==> src/rtl/hazard_ctrl_pkg.sv <==
// rtl/hazard_ctrl_pkg.sv - shared types and constants for the hazard controller
//
// Purpose: register index width, FSM state encoding and flush counter width
//          shared by hazard_ctrl, its scoreboard and its bus interface.
// Ports:   none (package).
package hazard_ctrl_pkg;

  localparam int REG_ADDR_SIZE = 5;
  localparam int NUM_REGS      = 1 << REG_ADDR_SIZE;
  localparam int FCNT_W        = 4;   // holds FLUSH_CYCLES-1 for FLUSH_CYCLES up to 15

  typedef logic [REG_ADDR_SIZE-1:0] reg_addr_t;

  typedef enum logic {
    HZ_RUN   = 1'b0,
    HZ_FLUSH = 1'b1
  } hz_state_t;

endpackage

==> src/rtl/hazard_ctrl_if.sv <==
// rtl/hazard_ctrl_if.sv - pipeline-side bus of the hazard controller
//
// Purpose: groups decode, writeback, redirect/exception inputs and the
//          stall/flush/redirect/debug outputs of hazard_ctrl.
// Ports:   master - pipeline side (drives decode/wb/ex/exc, sees stall/flush/redirect)
//          slave  - hazard_ctrl side
interface hazard_ctrl_if #(
  parameter int ADDR_W = 32,
  parameter int CNT_W  = 16
);
  import hazard_ctrl_pkg::*;

  logic              dec_valid;
  reg_addr_t         dec_rs1_addr;
  reg_addr_t         dec_rs2_addr;
  logic              dec_uses_rs1;
  logic              dec_uses_rs2;
  reg_addr_t         dec_rd_addr;
  logic              dec_writes_rd;
  logic              wb_valid;
  reg_addr_t         wb_rd_addr;
  logic              ex_redirect;
  logic [ADDR_W-1:0] ex_target;
  logic              exc_valid;
  logic [ADDR_W-1:0] exc_vector;
  logic              stall;
  logic              flush;
  logic              redirect_valid;
  logic [ADDR_W-1:0] redirect_pc;
  logic [31:0]       busy_vec;
  logic [CNT_W-1:0]  stall_count;

  modport master (
    output dec_valid, dec_rs1_addr, dec_rs2_addr, dec_uses_rs1, dec_uses_rs2,
           dec_rd_addr, dec_writes_rd, wb_valid, wb_rd_addr,
           ex_redirect, ex_target, exc_valid, exc_vector,
    input  stall, flush, redirect_valid, redirect_pc, busy_vec, stall_count
  );

  modport slave (
    input  dec_valid, dec_rs1_addr, dec_rs2_addr, dec_uses_rs1, dec_uses_rs2,
           dec_rd_addr, dec_writes_rd, wb_valid, wb_rd_addr,
           ex_redirect, ex_target, exc_valid, exc_vector,
    output stall, flush, redirect_valid, redirect_pc, busy_vec, stall_count
  );

endinterface

==> src/rtl/hazard_ctrl_scoreboard.sv <==
// rtl/hazard_ctrl_scoreboard.sv - pending-write scoreboard
//
// Purpose: one busy bit per architectural register with single set, single
//          clear and bulk clear; bit 0 (x0) is never busy.
// Ports:   clk, reset            - clock, synchronous active-high reset
//          i_set_en/i_set_addr   - mark a register as pending
//          i_clr_en/i_clr_addr   - retire a pending register
//          i_bulk_clr            - drop every pending bit
//          i_rs1/rs2/rd_addr     - lookup indices
//          o_rs1/rs2/rd_busy     - lookup results
//          o_busy_vec            - all busy bits
module hazard_ctrl_scoreboard
  import hazard_ctrl_pkg::*;
(
  input  logic                clk,
  input  logic                reset,
  input  logic                i_set_en,
  input  reg_addr_t           i_set_addr,
  input  logic                i_clr_en,
  input  reg_addr_t           i_clr_addr,
  input  logic                i_bulk_clr,
  input  reg_addr_t           i_rs1_addr,
  input  reg_addr_t           i_rs2_addr,
  input  reg_addr_t           i_rd_addr,
  output logic                o_rs1_busy,
  output logic                o_rs2_busy,
  output logic                o_rd_busy,
  output logic [NUM_REGS-1:0] o_busy_vec
);

  logic [NUM_REGS-1:0] r_busy;
  logic [NUM_REGS-1:0] w_busy_nxt;

  // Set is applied last so a same-index set and clear leaves the bit set.
  always_comb begin
    w_busy_nxt = i_bulk_clr ? '0 : r_busy;
    if (i_clr_en) w_busy_nxt[i_clr_addr] = 1'b0;
    if (i_set_en) w_busy_nxt[i_set_addr] = 1'b1;
    w_busy_nxt[0] = 1'b0;
  end

  always_ff @(posedge clk) begin
    if (reset) r_busy <= '0;
    else       r_busy <= w_busy_nxt;
  end

  // Lookups use the registered bits only: a writeback this cycle does not
  // release a hazard until the next cycle.
  assign o_rs1_busy = r_busy[i_rs1_addr];
  assign o_rs2_busy = r_busy[i_rs2_addr];
  assign o_rd_busy  = r_busy[i_rd_addr];
  assign o_busy_vec = r_busy;

endmodule

==> src/rtl/hazard_ctrl.sv <==
// rtl/hazard_ctrl.sv - in-order pipeline hazard controller
//
// Purpose: RAW/WAW stall generation from a pending-write scoreboard,
//          multi-cycle flush with PC redirect on branch/jump or exception,
//          and a saturating stall-cycle counter.
// Ports:   clk    - clock
//          reset  - synchronous active-high reset
//          hz_bus - hazard_ctrl_if.slave: decode/wb/ex/exc inputs,
//                   stall/flush/redirect_valid/redirect_pc/busy_vec/stall_count outputs
module hazard_ctrl
  import hazard_ctrl_pkg::*;
#(
  parameter int ADDR_W       = 32,
  parameter int FLUSH_CYCLES = 2,
  parameter int CNT_W        = 16
) (
  input  logic          clk,
  input  logic          reset,
  hazard_ctrl_if.slave  hz_bus
);

  localparam logic [FCNT_W-1:0] FCNT_INIT = FCNT_W'(FLUSH_CYCLES - 1);

  hz_state_t         r_state;
  logic [FCNT_W-1:0] r_fcnt;
  logic              r_flush;
  logic              r_redirect_valid;
  logic [ADDR_W-1:0] r_redirect_pc;
  logic [CNT_W-1:0]  r_stall_count;

  logic w_rs1_busy, w_rs2_busy, w_rd_busy;
  logic w_haz, w_stall, w_issue, w_redirect_req;

  assign w_haz = hz_bus.dec_valid &
                 ((hz_bus.dec_uses_rs1  & w_rs1_busy) |
                  (hz_bus.dec_uses_rs2  & w_rs2_busy) |
                  (hz_bus.dec_writes_rd & w_rd_busy));

  assign w_stall        = w_haz & ~r_flush;
  assign w_redirect_req = hz_bus.ex_redirect | hz_bus.exc_valid;
  assign w_issue        = hz_bus.dec_valid & ~w_haz & (r_state == HZ_RUN) & ~w_redirect_req;

  hazard_ctrl_scoreboard u_scoreboard (
    .clk        (clk),
    .reset      (reset),
    .i_set_en   (w_issue & hz_bus.dec_writes_rd),
    .i_set_addr (hz_bus.dec_rd_addr),
    .i_clr_en   (hz_bus.wb_valid),
    .i_clr_addr (hz_bus.wb_rd_addr),
    .i_bulk_clr (hz_bus.exc_valid),
    .i_rs1_addr (hz_bus.dec_rs1_addr),
    .i_rs2_addr (hz_bus.dec_rs2_addr),
    .i_rd_addr  (hz_bus.dec_rd_addr),
    .o_rs1_busy (w_rs1_busy),
    .o_rs2_busy (w_rs2_busy),
    .o_rd_busy  (w_rd_busy),
    .o_busy_vec (hz_bus.busy_vec)
  );

  always_ff @(posedge clk) begin
    if (reset) begin
      r_state          <= HZ_RUN;
      r_fcnt           <= '0;
      r_flush          <= 1'b0;
      r_redirect_valid <= 1'b0;
      r_redirect_pc    <= '0;
    end else begin
      r_redirect_valid <= 1'b0;
      case (r_state)
        HZ_RUN: begin
          if (w_redirect_req) begin
            r_state          <= HZ_FLUSH;
            r_fcnt           <= FCNT_INIT;
            r_flush          <= 1'b1;
            r_redirect_valid <= 1'b1;
            r_redirect_pc    <= hz_bus.exc_valid ? hz_bus.exc_vector : hz_bus.ex_target;
          end
        end
        HZ_FLUSH: begin
          // ex_redirect here belongs to a squashed instruction and is dropped.
          if (hz_bus.exc_valid) begin
            r_fcnt           <= FCNT_INIT;
            r_redirect_valid <= 1'b1;
            r_redirect_pc    <= hz_bus.exc_vector;
          end else if (r_fcnt == '0) begin
            r_state <= HZ_RUN;
            r_flush <= 1'b0;
          end else begin
            r_fcnt <= r_fcnt - 1'b1;
          end
        end
        default: begin
          r_state <= HZ_RUN;
          r_flush <= 1'b0;
        end
      endcase
    end
  end

  always_ff @(posedge clk) begin
    if (reset)                          r_stall_count <= '0;
    else if (w_stall && ~&r_stall_count) r_stall_count <= r_stall_count + 1'b1;
  end

  assign hz_bus.stall          = w_stall;
  assign hz_bus.flush          = r_flush;
  assign hz_bus.redirect_valid = r_redirect_valid;
  assign hz_bus.redirect_pc    = r_redirect_pc;
  assign hz_bus.stall_count    = r_stall_count;

endmodule

==> src/flat_wrapper.sv <==
// flat-port wrapper written by rule: the top's interface ports become plain ports
module hazard_ctrl_flat import hazard_ctrl_pkg::*;
#(
  parameter int ADDR_W       = 32,
  parameter int FLUSH_CYCLES = 2,
  parameter int CNT_W        = 16
)
  (clk, reset, hz_bus_dec_valid, hz_bus_dec_rs1_addr, hz_bus_dec_rs2_addr, hz_bus_dec_uses_rs1, hz_bus_dec_uses_rs2, hz_bus_dec_rd_addr, hz_bus_dec_writes_rd, hz_bus_wb_valid, hz_bus_wb_rd_addr, hz_bus_ex_redirect, hz_bus_ex_target, hz_bus_exc_valid, hz_bus_exc_vector, hz_bus_stall, hz_bus_flush, hz_bus_redirect_valid, hz_bus_redirect_pc, hz_bus_busy_vec, hz_bus_stall_count);
  hazard_ctrl_if #(.ADDR_W(ADDR_W), .CNT_W(CNT_W)) hz_bus_i ();
  input  logic clk;
  input  logic reset;
  input wire logic [$bits(hz_bus_i.dec_valid)-1:0] hz_bus_dec_valid;
  input wire logic [$bits(hz_bus_i.dec_rs1_addr)-1:0] hz_bus_dec_rs1_addr;
  input wire logic [$bits(hz_bus_i.dec_rs2_addr)-1:0] hz_bus_dec_rs2_addr;
  input wire logic [$bits(hz_bus_i.dec_uses_rs1)-1:0] hz_bus_dec_uses_rs1;
  input wire logic [$bits(hz_bus_i.dec_uses_rs2)-1:0] hz_bus_dec_uses_rs2;
  input wire logic [$bits(hz_bus_i.dec_rd_addr)-1:0] hz_bus_dec_rd_addr;
  input wire logic [$bits(hz_bus_i.dec_writes_rd)-1:0] hz_bus_dec_writes_rd;
  input wire logic [$bits(hz_bus_i.wb_valid)-1:0] hz_bus_wb_valid;
  input wire logic [$bits(hz_bus_i.wb_rd_addr)-1:0] hz_bus_wb_rd_addr;
  input wire logic [$bits(hz_bus_i.ex_redirect)-1:0] hz_bus_ex_redirect;
  input wire logic [$bits(hz_bus_i.ex_target)-1:0] hz_bus_ex_target;
  input wire logic [$bits(hz_bus_i.exc_valid)-1:0] hz_bus_exc_valid;
  input wire logic [$bits(hz_bus_i.exc_vector)-1:0] hz_bus_exc_vector;
  output wire logic [$bits(hz_bus_i.stall)-1:0] hz_bus_stall;
  output wire logic [$bits(hz_bus_i.flush)-1:0] hz_bus_flush;
  output wire logic [$bits(hz_bus_i.redirect_valid)-1:0] hz_bus_redirect_valid;
  output wire logic [$bits(hz_bus_i.redirect_pc)-1:0] hz_bus_redirect_pc;
  output wire logic [$bits(hz_bus_i.busy_vec)-1:0] hz_bus_busy_vec;
  output wire logic [$bits(hz_bus_i.stall_count)-1:0] hz_bus_stall_count;
  assign hz_bus_i.dec_valid = hz_bus_dec_valid;
  assign hz_bus_i.dec_rs1_addr = hz_bus_dec_rs1_addr;
  assign hz_bus_i.dec_rs2_addr = hz_bus_dec_rs2_addr;
  assign hz_bus_i.dec_uses_rs1 = hz_bus_dec_uses_rs1;
  assign hz_bus_i.dec_uses_rs2 = hz_bus_dec_uses_rs2;
  assign hz_bus_i.dec_rd_addr = hz_bus_dec_rd_addr;
  assign hz_bus_i.dec_writes_rd = hz_bus_dec_writes_rd;
  assign hz_bus_i.wb_valid = hz_bus_wb_valid;
  assign hz_bus_i.wb_rd_addr = hz_bus_wb_rd_addr;
  assign hz_bus_i.ex_redirect = hz_bus_ex_redirect;
  assign hz_bus_i.ex_target = hz_bus_ex_target;
  assign hz_bus_i.exc_valid = hz_bus_exc_valid;
  assign hz_bus_i.exc_vector = hz_bus_exc_vector;
  assign hz_bus_stall = hz_bus_i.stall;
  assign hz_bus_flush = hz_bus_i.flush;
  assign hz_bus_redirect_valid = hz_bus_i.redirect_valid;
  assign hz_bus_redirect_pc = hz_bus_i.redirect_pc;
  assign hz_bus_busy_vec = hz_bus_i.busy_vec;
  assign hz_bus_stall_count = hz_bus_i.stall_count;
  hazard_ctrl #(.ADDR_W(ADDR_W), .FLUSH_CYCLES(FLUSH_CYCLES), .CNT_W(CNT_W)) u_core (.clk(clk), .reset(reset), .hz_bus(hz_bus_i));
endmodule
==> config.mk <==
export PLATFORM = asap7
export DESIGN_NAME = hazard_ctrl_flat
export DESIGN_NICKNAME = d
export VERILOG_FILES = /design/src/rtl/hazard_ctrl_pkg.sv /design/src/rtl/hazard_ctrl_if.sv /design/src/rtl/hazard_ctrl_scoreboard.sv /design/src/rtl/hazard_ctrl.sv /design/src/flat_wrapper.sv
export SDC_FILE = /design/constraint.sdc
export NUM_CORES = 1
export LEC_CHECK = 0
export ABC_AREA = 1
export BUFFER_PORTS_ARGS = -buffer_cell BUFx2_ASAP7_75t_R
export CAP_MARGIN = 0
export CORE_UTILIZATION = 51
export CORNER = BC
export CTS_CLUSTER_DIAMETER = 15
export DETAILED_ROUTE_END_ITERATION = 8
export GPL_ROUTABILITY_DRIVEN = 1
export GPL_TIMING_DRIVEN = 0
export PLACE_DENSITY_LB_ADDON = 0.1
export SETUP_SLACK_MARGIN = 20.0
export SLEW_MARGIN = 20
export SYNTH_ARGS = -nofsm -noshare
export SYNTH_HDL_FRONTEND = slang
export SYNTH_SLANG_ARGS = --single-unit
==> constraint.sdc <==
# times in ps, capacitances in fF
create_clock -name clk -period 240 [get_ports clk]
set_clock_uncertainty 10 [all_clocks]
set_input_delay 48 -clock clk [delete_from_list [all_inputs] [get_ports clk]]
set_output_delay 48 -clock clk [all_outputs]
set_load 2 [all_outputs]
Word level (Yosys, flattened, before mapping)
Cells that the tools add are included.
{"block": "totals", "out_inout_bits": 83, "regBits": 87, "word_cells": 80, "in_bits": 93}
{"block": "op_classes", "addsub": 2, "n_lt_le_gt_ge": 6, "n_reduce_logical": 9, "n_bitwise": 19, "n_eq_ne": 5, "mux": 31}
{"cell": "32-bit 2-to-1 mux", "count": 6}
{"cell": "32-bit case mux with 2 select lines", "count": 1}
{"cell": "32-bit AND", "count": 1}
{"cell": "32-bit NOT", "count": 1}
{"cell": "32-bit bitwise OR", "count": 1}
{"cell": "5-bit by 6-bit < comparator with 1-bit output (second input constant)", "count": 4}
{"cell": "16-bit by 1-bit adder with 16-bit output (second input constant)", "count": 1}
{"cell": "16-bit AND reduction", "count": 1}
{"cell": "1-bit binary-select mux with 5-bit select", "count": 3}
{"cell": "1-bit 2-to-1 mux", "count": 12}
{"cell": "4-bit 2-to-1 mux", "count": 3}
{"cell": "1-bit demux with 5-bit select", "count": 2}
{"cell": "5-bit by 1-bit greater-or-equal comparator with 1-bit output (second input constant)", "count": 2}
{"cell": "1-bit AND", "count": 9}
{"cell": "4-bit case mux with 2 select lines", "count": 1}
{"cell": "2-bit != test (second input constant)", "count": 3}
{"cell": "1-bit case mux with 2 select lines", "count": 3}
{"cell": "4-bit logical NOT", "count": 1}
{"cell": "1-bit NOT", "count": 4}
{"cell": "2-bit AND reduction", "count": 2}
{"cell": "4-bit by 1-bit subtractor with 4-bit output (second input constant)", "count": 1}
{"cell": "1-bit logical AND", "count": 3}
{"cell": "3-bit != test (second input constant)", "count": 1}
{"cell": "1-bit bitwise OR", "count": 3}
{"cell": "other kinds (3)", "count": 3}

Logic depth before layout (Yosys ltp)
Gate-level depths: netlist of the first run.
{"block": "depth", "depth_word": 12, "depth_mapped": 15}

Hierarchy
Synthesis of the first run repeated with hierarchy kept, for this count alone.
{"block": "unflattened", "cells_unflattened": 842, "area_unflattened_um2": 92.773}
{"mod": "hazard_ctrl", "n_inst": 1, "area_each_um2": 47.764, "cells_each": 429, "seq_area_each_um2": 16.038}
{"mod": "hazard_ctrl_scoreboard", "n_inst": 1, "area_each_um2": 45.008, "cells_each": 413, "seq_area_each_um2": 9.040}

Least setup slack after synthesis of the first run
OpenSTA, ideal clock, no wires.
{"block": "synth_path", "path_kind": "input to output", "start": "in hz_bus_dec_rd_addr[0]", "end": "out hz_bus_stall", "stages": 12, "required_time_ps": 182.0, "n_path_buf": 2, "slack_ps": -18.9, "t_arrival_ps": 200.9, "cell_sequence": "BUFx6f -> INVx5 -> NOR2x1 -> INVx1 -> OAI21x1 -> OAI21x1 -> NAND2x1 -> NOR2x1 -> AOI21x1 -> NOR2x1 -> AOI21x1 -> BUFx6f"}
{"block": "synth_between", "elab_chain_len": 6}
{"element": "start, declared", "line": "flat_wrapper.sv:17", "rtl": "input wire logic [$bits(hz_bus_i.dec_rd_addr)-1:0] hz_bus_dec_rd_addr;"}
{"element": "1-bit binary-select mux with 5-bit select", "line": "hazard_ctrl_scoreboard.sv:51", "rtl": "assign o_rd_busy = r_busy[i_rd_addr];"}
{"element": "1-bit 2-to-1 mux (implied by the code)", "line": "hazard_ctrl_scoreboard.sv:51"}
{"element": "1-bit AND", "line": "hazard_ctrl.sv:37", "rtl": "(hz_bus.dec_writes_rd & w_rd_busy));"}
{"element": "1-bit bitwise OR", "line": "hazard_ctrl.sv:36", "rtl": "(hz_bus.dec_uses_rs2 & w_rs2_busy) |"}
{"element": "1-bit AND", "line": "hazard_ctrl.sv:34", "rtl": "assign w_haz = hz_bus.dec_valid &"}
{"element": "1-bit AND", "line": "hazard_ctrl.sv:39", "rtl": "assign w_stall = w_haz & ~r_flush;"}
{"element": "end, declared", "line": "flat_wrapper.sv:25", "rtl": "output wire logic [$bits(hz_bus_i.stall)-1:0] hz_bus_stall;"}
No other way between the ends. The select of a mux whose other input is x is not followed.

Worst setup path after layout of the first run
{"block": "layout_path", "start": "reg u_core.u_scoreboard.r_busy[3], in the netlist u_core.u_scoreboard.o_busy_vec[3]", "end": "out hz_bus_stall"}
{"block": "layout_between", "elab_chain_len": 7}
{"element": "start, declared", "line": "hazard_ctrl_scoreboard.sv:31", "rtl": "logic [NUM_REGS-1:0] r_busy;"}
{"element": "start signal, assigned", "line": "hazard_ctrl_scoreboard.sv:44", "rtl": "else r_busy <= w_busy_nxt;"}
{"element": "1-bit binary-select mux with 5-bit select (on tied branches)", "line": "hazard_ctrl_scoreboard.sv:49, hazard_ctrl_scoreboard.sv:50"}
{"element": "1-bit 2-to-1 mux (on tied branches)", "line": "hazard_ctrl_scoreboard.sv:49, hazard_ctrl_scoreboard.sv:50"}
{"element": "1-bit AND (on tied branches)", "line": "hazard_ctrl.sv:35, hazard_ctrl.sv:36"}
{"element": "1-bit bitwise OR", "line": "hazard_ctrl.sv:35", "rtl": "((hz_bus.dec_uses_rs1 & w_rs1_busy) |"}
{"element": "1-bit bitwise OR *", "line": "hazard_ctrl.sv:36"}
{"element": "1-bit AND *", "line": "hazard_ctrl.sv:34"}
{"element": "1-bit AND *", "line": "hazard_ctrl.sv:39"}
Mark *: on every way between the ends. The rest lies on a longest branch, timed or not. The select of a mux whose other input is x is not followed.

==> flow_metrics.env, run 1 <==
export IMPL_cts_max_level=3
export IMPL_grtUsageTotal=0.125
export IMPL_setup_slack_ps=-51.4
export IMPL_critPathKind="flop to output port"
export IMPL_die_height_um=16.4
export IMPL_worstPathRequired_ps=182
export IMPL_drc_errors=0
export IMPL_hp_class="input port to flop"
export IMPL_chipWidth_um=16.4
export IMPL_cts_max_path_buffers=2
export IMPL_antenna_cells=0
export IMPL_layoutNonFillerInstCount=1284
export IMPL_dieArea_sq_um=269
export IMPL_cts_tree="built"
export IMPL_fmaxAchievable_ghz=3.43
export IMPL_synthesis_area_sq_um=106
export IMPL_reg2reg_slack_ps=-17
export IMPL_num_fill_cells=1223
export IMPL_gp_congestion=0.575
export IMPL_synth_top_area_cell="DFFHQNx1"
export IMPL_setup_viol=43
export IMPL_path_buf_inv=3
export IMPL_post_place_cells=1200
export IMPL_cts_buffers=9
export IMPL_grt_pass1_vias=8299
export IMPL_nets=1266
export IMPL_path_cells="BUFx3, AND2x4, NOR2x2, OAI21x1, OAI21x1, OAI21x1, NOR2x1, NOR2x1, AOI21x1, BUFx6f, BUFx6f"
export IMPL_vias=8616
export IMPL_critical_path_top_delay_family="flip-flops"
export IMPL_fin_util=0.661
export IMPL_synthFlopType="DFFHQNx1"
export IMPL_synth_seq_cells=86
export IMPL_rsz0062_at_grt="true"
export IMPL_avgSynthCellArea_sq_um=0.114
export IMPL_post_route_period_util=1.21
export IMPL_violations="negative setup slack"
export IMPL_dr_pass1_iters=4
export IMPL_grtUsagem2=0.271
export IMPL_clock_sinks=86
export IMPL_worstMarginPinSlew_ps=72.5
export IMPL_hold_violations=0
export IMPL_place_area_sq_um=125
export IMPL_io_pins=176
export IMPL_p_per_area_nw_per_um2=10400
export IMPL_wl_mm=2.72
export IMPL_cpPeakStageDelay_ps=48
export IMPL_row_count=53
export IMPL_clk_pin_slew_ps=21
export IMPL_busiest_layer="M2"
export IMPL_synth_area_leaders="DFFHQNx1 24%, AOI21x1 14%, NAND2x1 10%"
export IMPL_endpoint_kind="output port"
export IMPL_yosys_warnings=1
export IMPL_cts_root_buf="BUFx4"
export IMPL_grtUsagem4=0.0378
export IMPL_cap_violations=0
export IMPL_ant_nets=0
export IMPL_slew_headroom=0.773
export IMPL_wl_per_cell_um=2.12
export IMPL_crit_arrival_ps=233
export IMPL_numPortBuffers=165
export IMPL_critPathSlowestCell="DFFHQNx1"
export IMPL_grt_max_degree=15
export IMPL_viasPerCell=6.71
export IMPL_critPathLaunchType="flop"
export IMPL_ctsHoldBuffers=0
export IMPL_netlist_instances=929
export IMPL_synthArstFlopShare=0
export IMPL_insertion_delay_ps=50
export IMPL_gr_total_overflow=0
export IMPL_peakVddDrop_mv=3.52
export IMPL_finalMaxSlewViolations=0
export IMPL_status="complete, but fails checks"
export IMPL_yosysTopAreaCellShare=0.237
export IMPL_p_leak_nw=91.2
export IMPL_initial_core_util=0.516
export IMPL_dp_hpwl_mm=2.11
export IMPL_ys_seq_area_frac=0.237
export IMPL_syn_nets=1022
export IMPL_use_m3=0.257
export IMPL_yosysMostFrequentCell="INVx1"
export IMPL_coreArea_sq_um=206
export IMPL_drt_iter0_drc=146
export IMPL_syn_to_final_growth_pct=28.2
export IMPL_synthTopCellsByCount="155 x INVx1, 125 x AOI21x1, 121 x NAND2x1"
export IMPL_cp_common_cell="OAI21x1"
export IMPL_tns_ps=-541
export IMPL_grt_pass1_wl_mm=4.20
export IMPL_finalCriticalPeriod_ps=291
export IMPL_synth_distinct_cells=34
export IMPL_crit_fanout=3
export IMPL_design_area_sq_um=136
export IMPL_drive_above_1_share=0.386
-- sequential cells by signal, indices dropped and copies added, names as in the netlist --
signal and count:
u_core.hz_bus.flush 1, u_core.hz_bus.redirect_pc 32, u_core.hz_bus.redirect_valid 1, u_core.hz_bus.stall_count 16, u_core.r_fcnt 4, u_core.r_state 1
u_core.u_scoreboard.o_busy_vec 31
-- repair_timing --
item	in CTS	in global routing
endpoints found under the setup margin	48	48
gates cloned	4	1
setup buffers	56	7
gates resized for setup	49	6
pin swaps	51	25
hold endpoints to repair	0	0
-- tightest hold or removal path: cells and delay by family --
kind | cells | cell delay (ps)
buffers and inverters | 2 | 16
AO/OA/AOI/OAI | 2 | 22
-- metal layers --
layer,up-vias,routed length [um]
M7,-,0
M6,0,0
M5,2,144
M4,127,245
M3,458,1350
M2,4580,979
M1,3449,-
-- per-stage QoR --
step,power [mW],setup WS (ps),hold WS [ps]
global placement,0.980,-66.0,26.2
global route,1.44,-59.0,10.8
CTS,1.41,-49.7,12.1
finish,1.41,-51.4,13.4
floorplan,0.884,-13.5,25.4
detailed placement,0.981,-65.6,27.1
-- kinds of logic after synthesis --
family	after synthesis	share of synthesized area
XOR/XNOR	7	0.0106
flip-flops	86	0.237
AO/OA/AOI/OAI	279	0.303
other	1	0.000413
AND/OR/NAND/NOR	328	0.313
buffers and inverters	228	0.136
-- power breakdown --
part / internal [mW] / switching, mW / total (mW)
combinational: 0.169 / 0.241 / 0.410
clock: 0.223 / 0.195 / 0.419
sequential: 0.566 / 0.0136 / 0.580
total: 0.959 / 0.450 / 1.41
-- cell type report --
cell class / instances / area (sq um) / area share
multi-input combinational: 614 / 70.8 / 0.521
sequential: 86 / 25.1 / 0.185
timing repair buffer: 233 / 19.5 / 0.144
inverter: 172 / 8.44 / 0.0621
buffer: 56 / 6.72 / 0.0495
tap: 106 / 3.09 / 0.0227
clock buffer: 15 / 2.08 / 0.0153
clock inverter: 1 / 0.0729 / 0.000536
tie: 1 / 0.0437 / 0.000322
-- final timing paths --
path | to | cells past startpoint | from
min | u_core.hz_bus.redirect_pc[4]$_SDFFE_PP0P_ | 4 | hz_bus_ex_target[4]
max reg2reg | u_core.u_scoreboard.o_busy_vec[16]$_SDFF_PP0_ | 14 | u_core.u_scoreboard.o_busy_vec[7]$_SDFF_PP0_
max | hz_bus_stall | 11 | u_core.u_scoreboard.o_busy_vec[3]$_SDFF_PP0_
min reg2reg | u_core.hz_bus.stall_count[15]$_SDFFE_PP0P_ | 1 | u_core.hz_bus.stall_count[15]$_SDFFE_PP0P_
-- placed cells by master (no fill, tap or decap), types with 6 or more instances in the layout --
cell type / count
AO221x1: 32
AND2x4: 6
NAND3x1: 12
NAND2x1: 114
BUFx6f: 21
DFFHQNx1: 83
NAND2x2: 9
NOR2x1: 68
BUFx2: 197
AND2x2: 41
INVx2: 30
OAI21x1: 65
NAND3x2: 32
INVx1: 135
AOI21x1: 125
AO21x1: 48
BUFx3: 55
BUFx12f: 14
XOR2x2: 7
BUFx4: 9
AND3x1: 30
NOR2x2: 9
No activity file was read; power rests on OpenSTA's default activity.
==> inputs of run 2 (changes only) <==
--- a/config.mk
+++ b/config.mk
@@ -15,7 +15,6 @@
 export GPL_ROUTABILITY_DRIVEN = 1
 export GPL_TIMING_DRIVEN = 0
 export PLACE_DENSITY_LB_ADDON = 0.1
-export SETUP_SLACK_MARGIN = 20.0
 export SLEW_MARGIN = 20
 export SYNTH_ARGS = -nofsm -noshare
 export SYNTH_HDL_FRONTEND = slang
==> flow_metrics.env, run 2 (synthesis gave the netlist of run 1 again) <==
export IMPL_worstHoldPathCells=4
export IMPL_clk_pin_slew_ps=21
export IMPL_drt_iter0_drc=193
export IMPL_p_leak_nw=88.0
export IMPL_io_pins=176
export IMPL_path_buf_inv=3
export IMPL_fmaxAchievable_ghz=3.45
export IMPL_cts_buffers=9
export IMPL_dp_hpwl_mm=2.09
export IMPL_grt_pass1_vias=8217
export IMPL_ant_nets=0
export IMPL_cpPeakStageDelay_ps=53
export IMPL_chipWidth_um=16.4
export IMPL_r2r_end="u_core.u_scoreboard.o_busy_vec[16]$_SDFF_PP0_"
export IMPL_fin_util=0.651
export IMPL_gp_congestion=0.572
export IMPL_clock_sinks=86
export IMPL_top_layer="M5"
export IMPL_ctsHoldBuffers=0
export IMPL_crit_fanout=3
export IMPL_route_m3_wl_mm=1.32
export IMPL_insertion_delay_ps=50
export IMPL_finalCriticalPeriod_ps=290
export IMPL_cts_root_buf="BUFx4"
export IMPL_layout_common_cells="199 x BUFx2, 131 x INVx1, 125 x AOI21x1"
export IMPL_wl_m2_um=953
export IMPL_p_per_area_nw_per_um2=10000
export IMPL_numPortBuffers=165
export IMPL_critPathSlowestCell="DFFHQNx2"
export IMPL_post_route_period_util=1.21
export IMPL_nets=1256
export IMPL_wl_per_cell_um=2.10
export IMPL_dr_pass1_iters=4
export IMPL_endpoint_kind="output port"
export IMPL_whs_endpoint="u_core.hz_bus.redirect_pc[22]$_SDFFE_PP0P_"
export IMPL_crit_arrival_ps=232
export IMPL_gr_total_overflow=0
export IMPL_worstPathRequired_ps=182
export IMPL_cts_max_level=3
export IMPL_worstMarginPinSlew_ps=76.8
export IMPL_rsz0062_at_grt="true"
export IMPL_slew_headroom=0.760
export IMPL_post_place_cells=1200
export IMPL_violations="negative setup slack"
export IMPL_cap_violations=0
export IMPL_drc_errors=0
export IMPL_dieArea_sq_um=269
export IMPL_coreArea_sq_um=206
export IMPL_peakVddDrop_mv=4.06
export IMPL_reg2reg_slack_ps=-25
export IMPL_setup_viol=42
export IMPL_cts_max_path_buffers=2
export IMPL_min_delay_start="hz_bus_ex_target[22]"
export IMPL_die_height_um=16.4
export IMPL_cp_common_cell="AOI21x1"
export IMPL_setup_slack_ps=-50.1
export IMPL_vias=8572
export IMPL_initial_core_util=0.516
export IMPL_finalMaxSlewViolations=0
export IMPL_syn_to_final_growth_pct=26.2
export IMPL_antenna_cells=0
export IMPL_largest_reg_flops=32
export IMPL_wl_m4_um=254
export IMPL_ff2ff_path_depth=14
export IMPL_wl_mm=2.68
export IMPL_status="complete, but fails checks"
export IMPL_grtUsageTotal=0.121
export IMPL_grt_pass1_wl_mm=4.11
export IMPL_critPathLaunchType="flop"
export IMPL_critPathKind="flop to output port"
export IMPL_layoutNonFillerInstCount=1274
export IMPL_final_common_cell="BUFx2"
export IMPL_row_count=53
export IMPL_critical_path_top_delay_family="flip-flops"
export IMPL_hp_class="input port to flop"
export IMPL_path_cells="INVx3, NAND2x2, AOI21x1, OAI21x1, NAND2x1, NOR2x1, AOI21x1, NOR2x1, AOI21x1, BUFx6f, BUFx6f"
export IMPL_rr_startpoint="u_core.u_scoreboard.o_busy_vec[7]$_SDFF_PP0_"
export IMPL_num_fill_cells=1189
export IMPL_drive_above_1_share=0.387
export IMPL_cts_tree="built"
export IMPL_hold_violations=0
export IMPL_viasPerCell=6.73
export IMPL_grt_max_degree=15
run 2: cell count changes in the layout (fill, tap and decap cells not counted), moves of 2 or more:
cell / previous run / this run
AND2x2: 41 / 45
AND2x4: 6 / 2
BUFx12: 2 / 0
BUFx12f: 14 / 11
BUFx2: 197 / 199
BUFx3: 55 / 53
BUFx6f: 21 / 15
DFFHQNx1: 83 / 81
DFFHQNx2: 3 / 5
INVx1: 135 / 131
INVx2: 30 / 32
INVx3: 3 / 5
run 2: stage by stage:
stage / power, mW / setup slack, ps / hold slack, ps / instance area [sq um] / TNS (ps)
after global routing: 1.38 / -56.7 / 12.2 / 134 / -735
after global placement: 0.980 / -68.1 / 26.2 / 125 / -1789
after CTS: 1.35 / -54.7 / 12.7 / 131 / -61.2
after detailed placement: 0.981 / -67.8 / 27.0 / 125 / -1798
after floorplan: 0.884 / -13.6 / 25.4 / 110 / -350
final: 1.34 / -50.1 / 14.2 / 134 / -642
run 2: worst max path at each step:
| stage | start | endpoint | slack (ps) | cells past startpoint |
|---|---|---|---|---|
| finish | u_core.u_scoreboard.o_busy_vec[8]$_SDFF_PP0_ | hz_bus_stall | -50 | 11 |
| CTS | u_core.u_scoreboard.o_busy_vec[3]$_SDFF_PP0_ | hz_bus_stall | -55 | 11 |
| detailed placement | hz_bus_dec_rs1_addr[1] | hz_bus_stall | -68 | 13 |
| global placement | hz_bus_dec_rs1_addr[1] | hz_bus_stall | -68 | 13 |
| global route | u_core.u_scoreboard.o_busy_vec[7]$_SDFF_PP0_ | hz_bus_stall | -57 | 10 |
| floorplan | hz_bus_dec_rs1_addr[0] | hz_bus_stall | -14 | 13 |
run 2: where the power goes:
group / switching, mW / internal, mW
logic: 0.238 / 0.159
registers: 0.0133 / 0.566
clock network: 0.196 / 0.172
total: 0.447 / 0.897
run 2: cell type report:
cell class	count	area [sq um]	share of cell area
Buffer	55	6.43	0.0481
Clock buffer	14	1.65	0.0123
Clock inverter	2	0.175	0.00131
Inverter	172	8.53	0.0637
Multi-Input combinational cell	614	70.7	0.528
Sequential cell	86	25.2	0.188
Tap cell	106	3.09	0.0231
Tie cell	1	0.0437	0.000327
Timing Repair Buffer	224	18.1	0.135
run 2: timing repair:
item	in CTS	in global routing
setup buffers	34	24
pin swaps	28	32
setup endpoints to repair	46	47
cloned	3	2
gates resized for setup	33	22
run 2: worst register-to-register path, delay by kind of cell (launching register included):
kind,cells,stage delay [ps]
buf+inv,5,82
compound gates,6,65
flops,1,54
simple gates,3,52
run 2: routing by layer:
layer,vias up,track usage
M7,-,0
M6,0,0
M5,0,0.0408
M4,126,0.0394
M3,489,0.246
M2,4525,0.265
M1,3432,-
==> inputs of run 3 (changes only) <==
--- a/config.mk
+++ b/config.mk
@@ -8,6 +8,7 @@
 export ABC_AREA = 1
 export BUFFER_PORTS_ARGS = -buffer_cell BUFx2_ASAP7_75t_R
 export CAP_MARGIN = 0
+export CORE_MARGIN = 0.5
 export CORE_UTILIZATION = 51
 export CORNER = BC
 export CTS_CLUSTER_DIAMETER = 15
==> constraint.sdc (replaced) <==
# times in ps, capacitances in fF
create_clock -name clk -period 240 [get_ports clk]
set_clock_uncertainty 10 [all_clocks]
set_input_delay 72 -clock clk [delete_from_list [all_inputs] [get_ports clk]]
set_output_delay 72 -clock clk [all_outputs]
set_load 2 [all_outputs]
==> flow_metrics.env, run 3 (synthesis gave the netlist of run 1 again) <==
export IMPL_crit_start="hz_bus_dec_rs2_addr[1]"
export IMPL_antenna_cells=0
export IMPL_drt_iter0_drc=144
export IMPL_grt_pass1_vias=8403
export IMPL_row_count=53
export IMPL_insertion_delay_ps=50
export IMPL_hp_class="flop to flop"
export IMPL_use_m3=0.276
export IMPL_cts_max_path_buffers=2
export IMPL_p_per_area_nw_per_um2=10200
export IMPL_dp_hpwl_mm=2.01
export IMPL_cts_tree="built"
export IMPL_grtUsagem2=0.293
export IMPL_crit_fanout=9
export IMPL_place_area_sq_um=125
export IMPL_p_leak_nw=90.6
export IMPL_critPathSlowestCell="AND3x1"
export IMPL_clk_pin_slew_ps=20
export IMPL_ff2ff_path_depth=13
export IMPL_design_area_sq_um=137
export IMPL_setup_viol=43
export IMPL_fmaxAchievable_ghz=3.17
export IMPL_worstMarginPinSlew_ps=72.3
export IMPL_wl_mm=2.64
export IMPL_finalMaxSlewViolations=0
export IMPL_critPathLaunchType="input port"
export IMPL_fin_util=0.666
export IMPL_numPortBuffers=165
export IMPL_dieArea_sq_um=238
export IMPL_gr_total_overflow=0
export IMPL_largest_reg_flops=32
export IMPL_post_route_period_util=1.32
export IMPL_worstPathRequired_ps=158
export IMPL_syn_to_final_growth_pct=29.2
export IMPL_cap_violations=0
export IMPL_io_pins=176
export IMPL_layout_common_cells="194 x BUFx2, 130 x INVx1, 125 x AOI21x1"
export IMPL_tns_ps=-2625
export IMPL_ctsHoldBuffers=0
export IMPL_critical_path_top_delay_family="buffers and inverters"
export IMPL_rr_startpoint="u_core.u_scoreboard.o_busy_vec[7]$_SDFF_PP0_"
export IMPL_busiest_layer="M2"
export IMPL_critPathKind="input port to output port"
export IMPL_coreArea_sq_um=206
export IMPL_path_buf_inv=5
export IMPL_final_common_cell="BUFx2"
export IMPL_wl_per_cell_um=2.04
export IMPL_status="complete, but fails checks"
export IMPL_slew_headroom=0.774
export IMPL_grt_max_degree=15
export IMPL_grt_pass1_wl_mm=4.11
export IMPL_drive_above_1_share=0.402
export IMPL_endpoint_kind="output port"
export IMPL_gp_congestion=0.579
export IMPL_num_fill_cells=1197
export IMPL_hold_violations=0
export IMPL_nets=1271
export IMPL_crit_arrival_ps=234
export IMPL_cts_buffers=9
export IMPL_vias=8618
export IMPL_grtUsageTotal=0.135
export IMPL_chipWidth_um=15.4
export IMPL_initial_core_util=0.516
export IMPL_min_delay_start="u_core.hz_bus.stall_count[15]$_SDFFE_PP0P_"
export IMPL_viasPerCell=6.69
export IMPL_setup_slack_ps=-75.9
export IMPL_cp_depth=11
export IMPL_clock_sinks=86
export IMPL_violations="negative setup slack"
export IMPL_dr_pass1_iters=3
export IMPL_ant_nets=0
export IMPL_cts_root_buf="BUFx4"
export IMPL_worstHoldPathCells=1
export IMPL_peakVddDrop_mv=4.38
export IMPL_drc_errors=0
export IMPL_die_height_um=15.4
export IMPL_finalCriticalPeriod_ps=316
export IMPL_rsz0062_at_grt="true"
export IMPL_grtUsagem4=0.0405
export IMPL_cpPeakStageDelay_ps=23
export IMPL_cts_max_level=3
export IMPL_cp_common_cell="OAI21x1"
export IMPL_path_cells="BUFx3, INVx4, AND3x1, OAI21x1, INVx1, OAI21x1, AOI21x1, OAI21x1, AOI21x1, BUFx6f, BUFx6f"
## run 3: layout make-up
cell class                      count  area [sq um]  area share
Multi-Input combinational cell    614          71.0       0.519
Timing Repair Buffer              240          20.5       0.150
Tie cell                            1        0.0437    0.000319
Tap cell                          106          3.09      0.0226
Inverter                          172          8.54      0.0624
Sequential cell                    86          25.1       0.184
Clock buffer                       14          1.81      0.0132
Buffer                             54          6.33      0.0462
Clock inverter                      2         0.423     0.00309
## run 3: per-stage QoR
stage          power (mW)  setup WS (ps)  hold slack, ps  instances
2_1_floorplan       0.884          -61.5            25.4        929
3_3_place_gp        0.979           -114            26.2       1200
3_5_place_dp        0.980           -115            26.4       1200
4_1_cts              1.40          -73.4            26.9       1276
5_1_grt              1.43          -83.8            28.3       1289
6_report             1.40          -75.9            27.0       1289
## run 3: worst paths after layout
| path | slack, ps | end |
|---|---|---|
| max | -76 | hz_bus_stall |
| min | 27 | u_core.hz_bus.stall_count[15]$_SDFFE_PP0P_ |
| max reg2reg | -13 | u_core.u_scoreboard.o_busy_vec[30]$_SDFF_PP0_ |
| min reg2reg | 27 | u_core.hz_bus.stall_count[15]$_SDFFE_PP0P_ |
## run 3: where the power goes
part           switching [mW]  total, mW  internal (mW)  leakage (nW)
logic                   0.243      0.421          0.178          74.8
clock network           0.203      0.400          0.196          1.68
registers              0.0135      0.580          0.566          14.2
## run 3: metal layers
metal / wire length (um) / vias to the layer above
M7: 0 / -
M6: 0 / 0
M5: 132 / 0
M4: 243 / 142
M3: 1300 / 514
M2: 957 / 4497
M1: - / 3465
## run 3: repair_timing
action	in CTS	in global routing
pin swaps	28	57
cloned	5	1
setup buffers	55	18
endpoints found under the setup margin	47	47
hold endpoints to repair	0	0
resized for setup	67	35
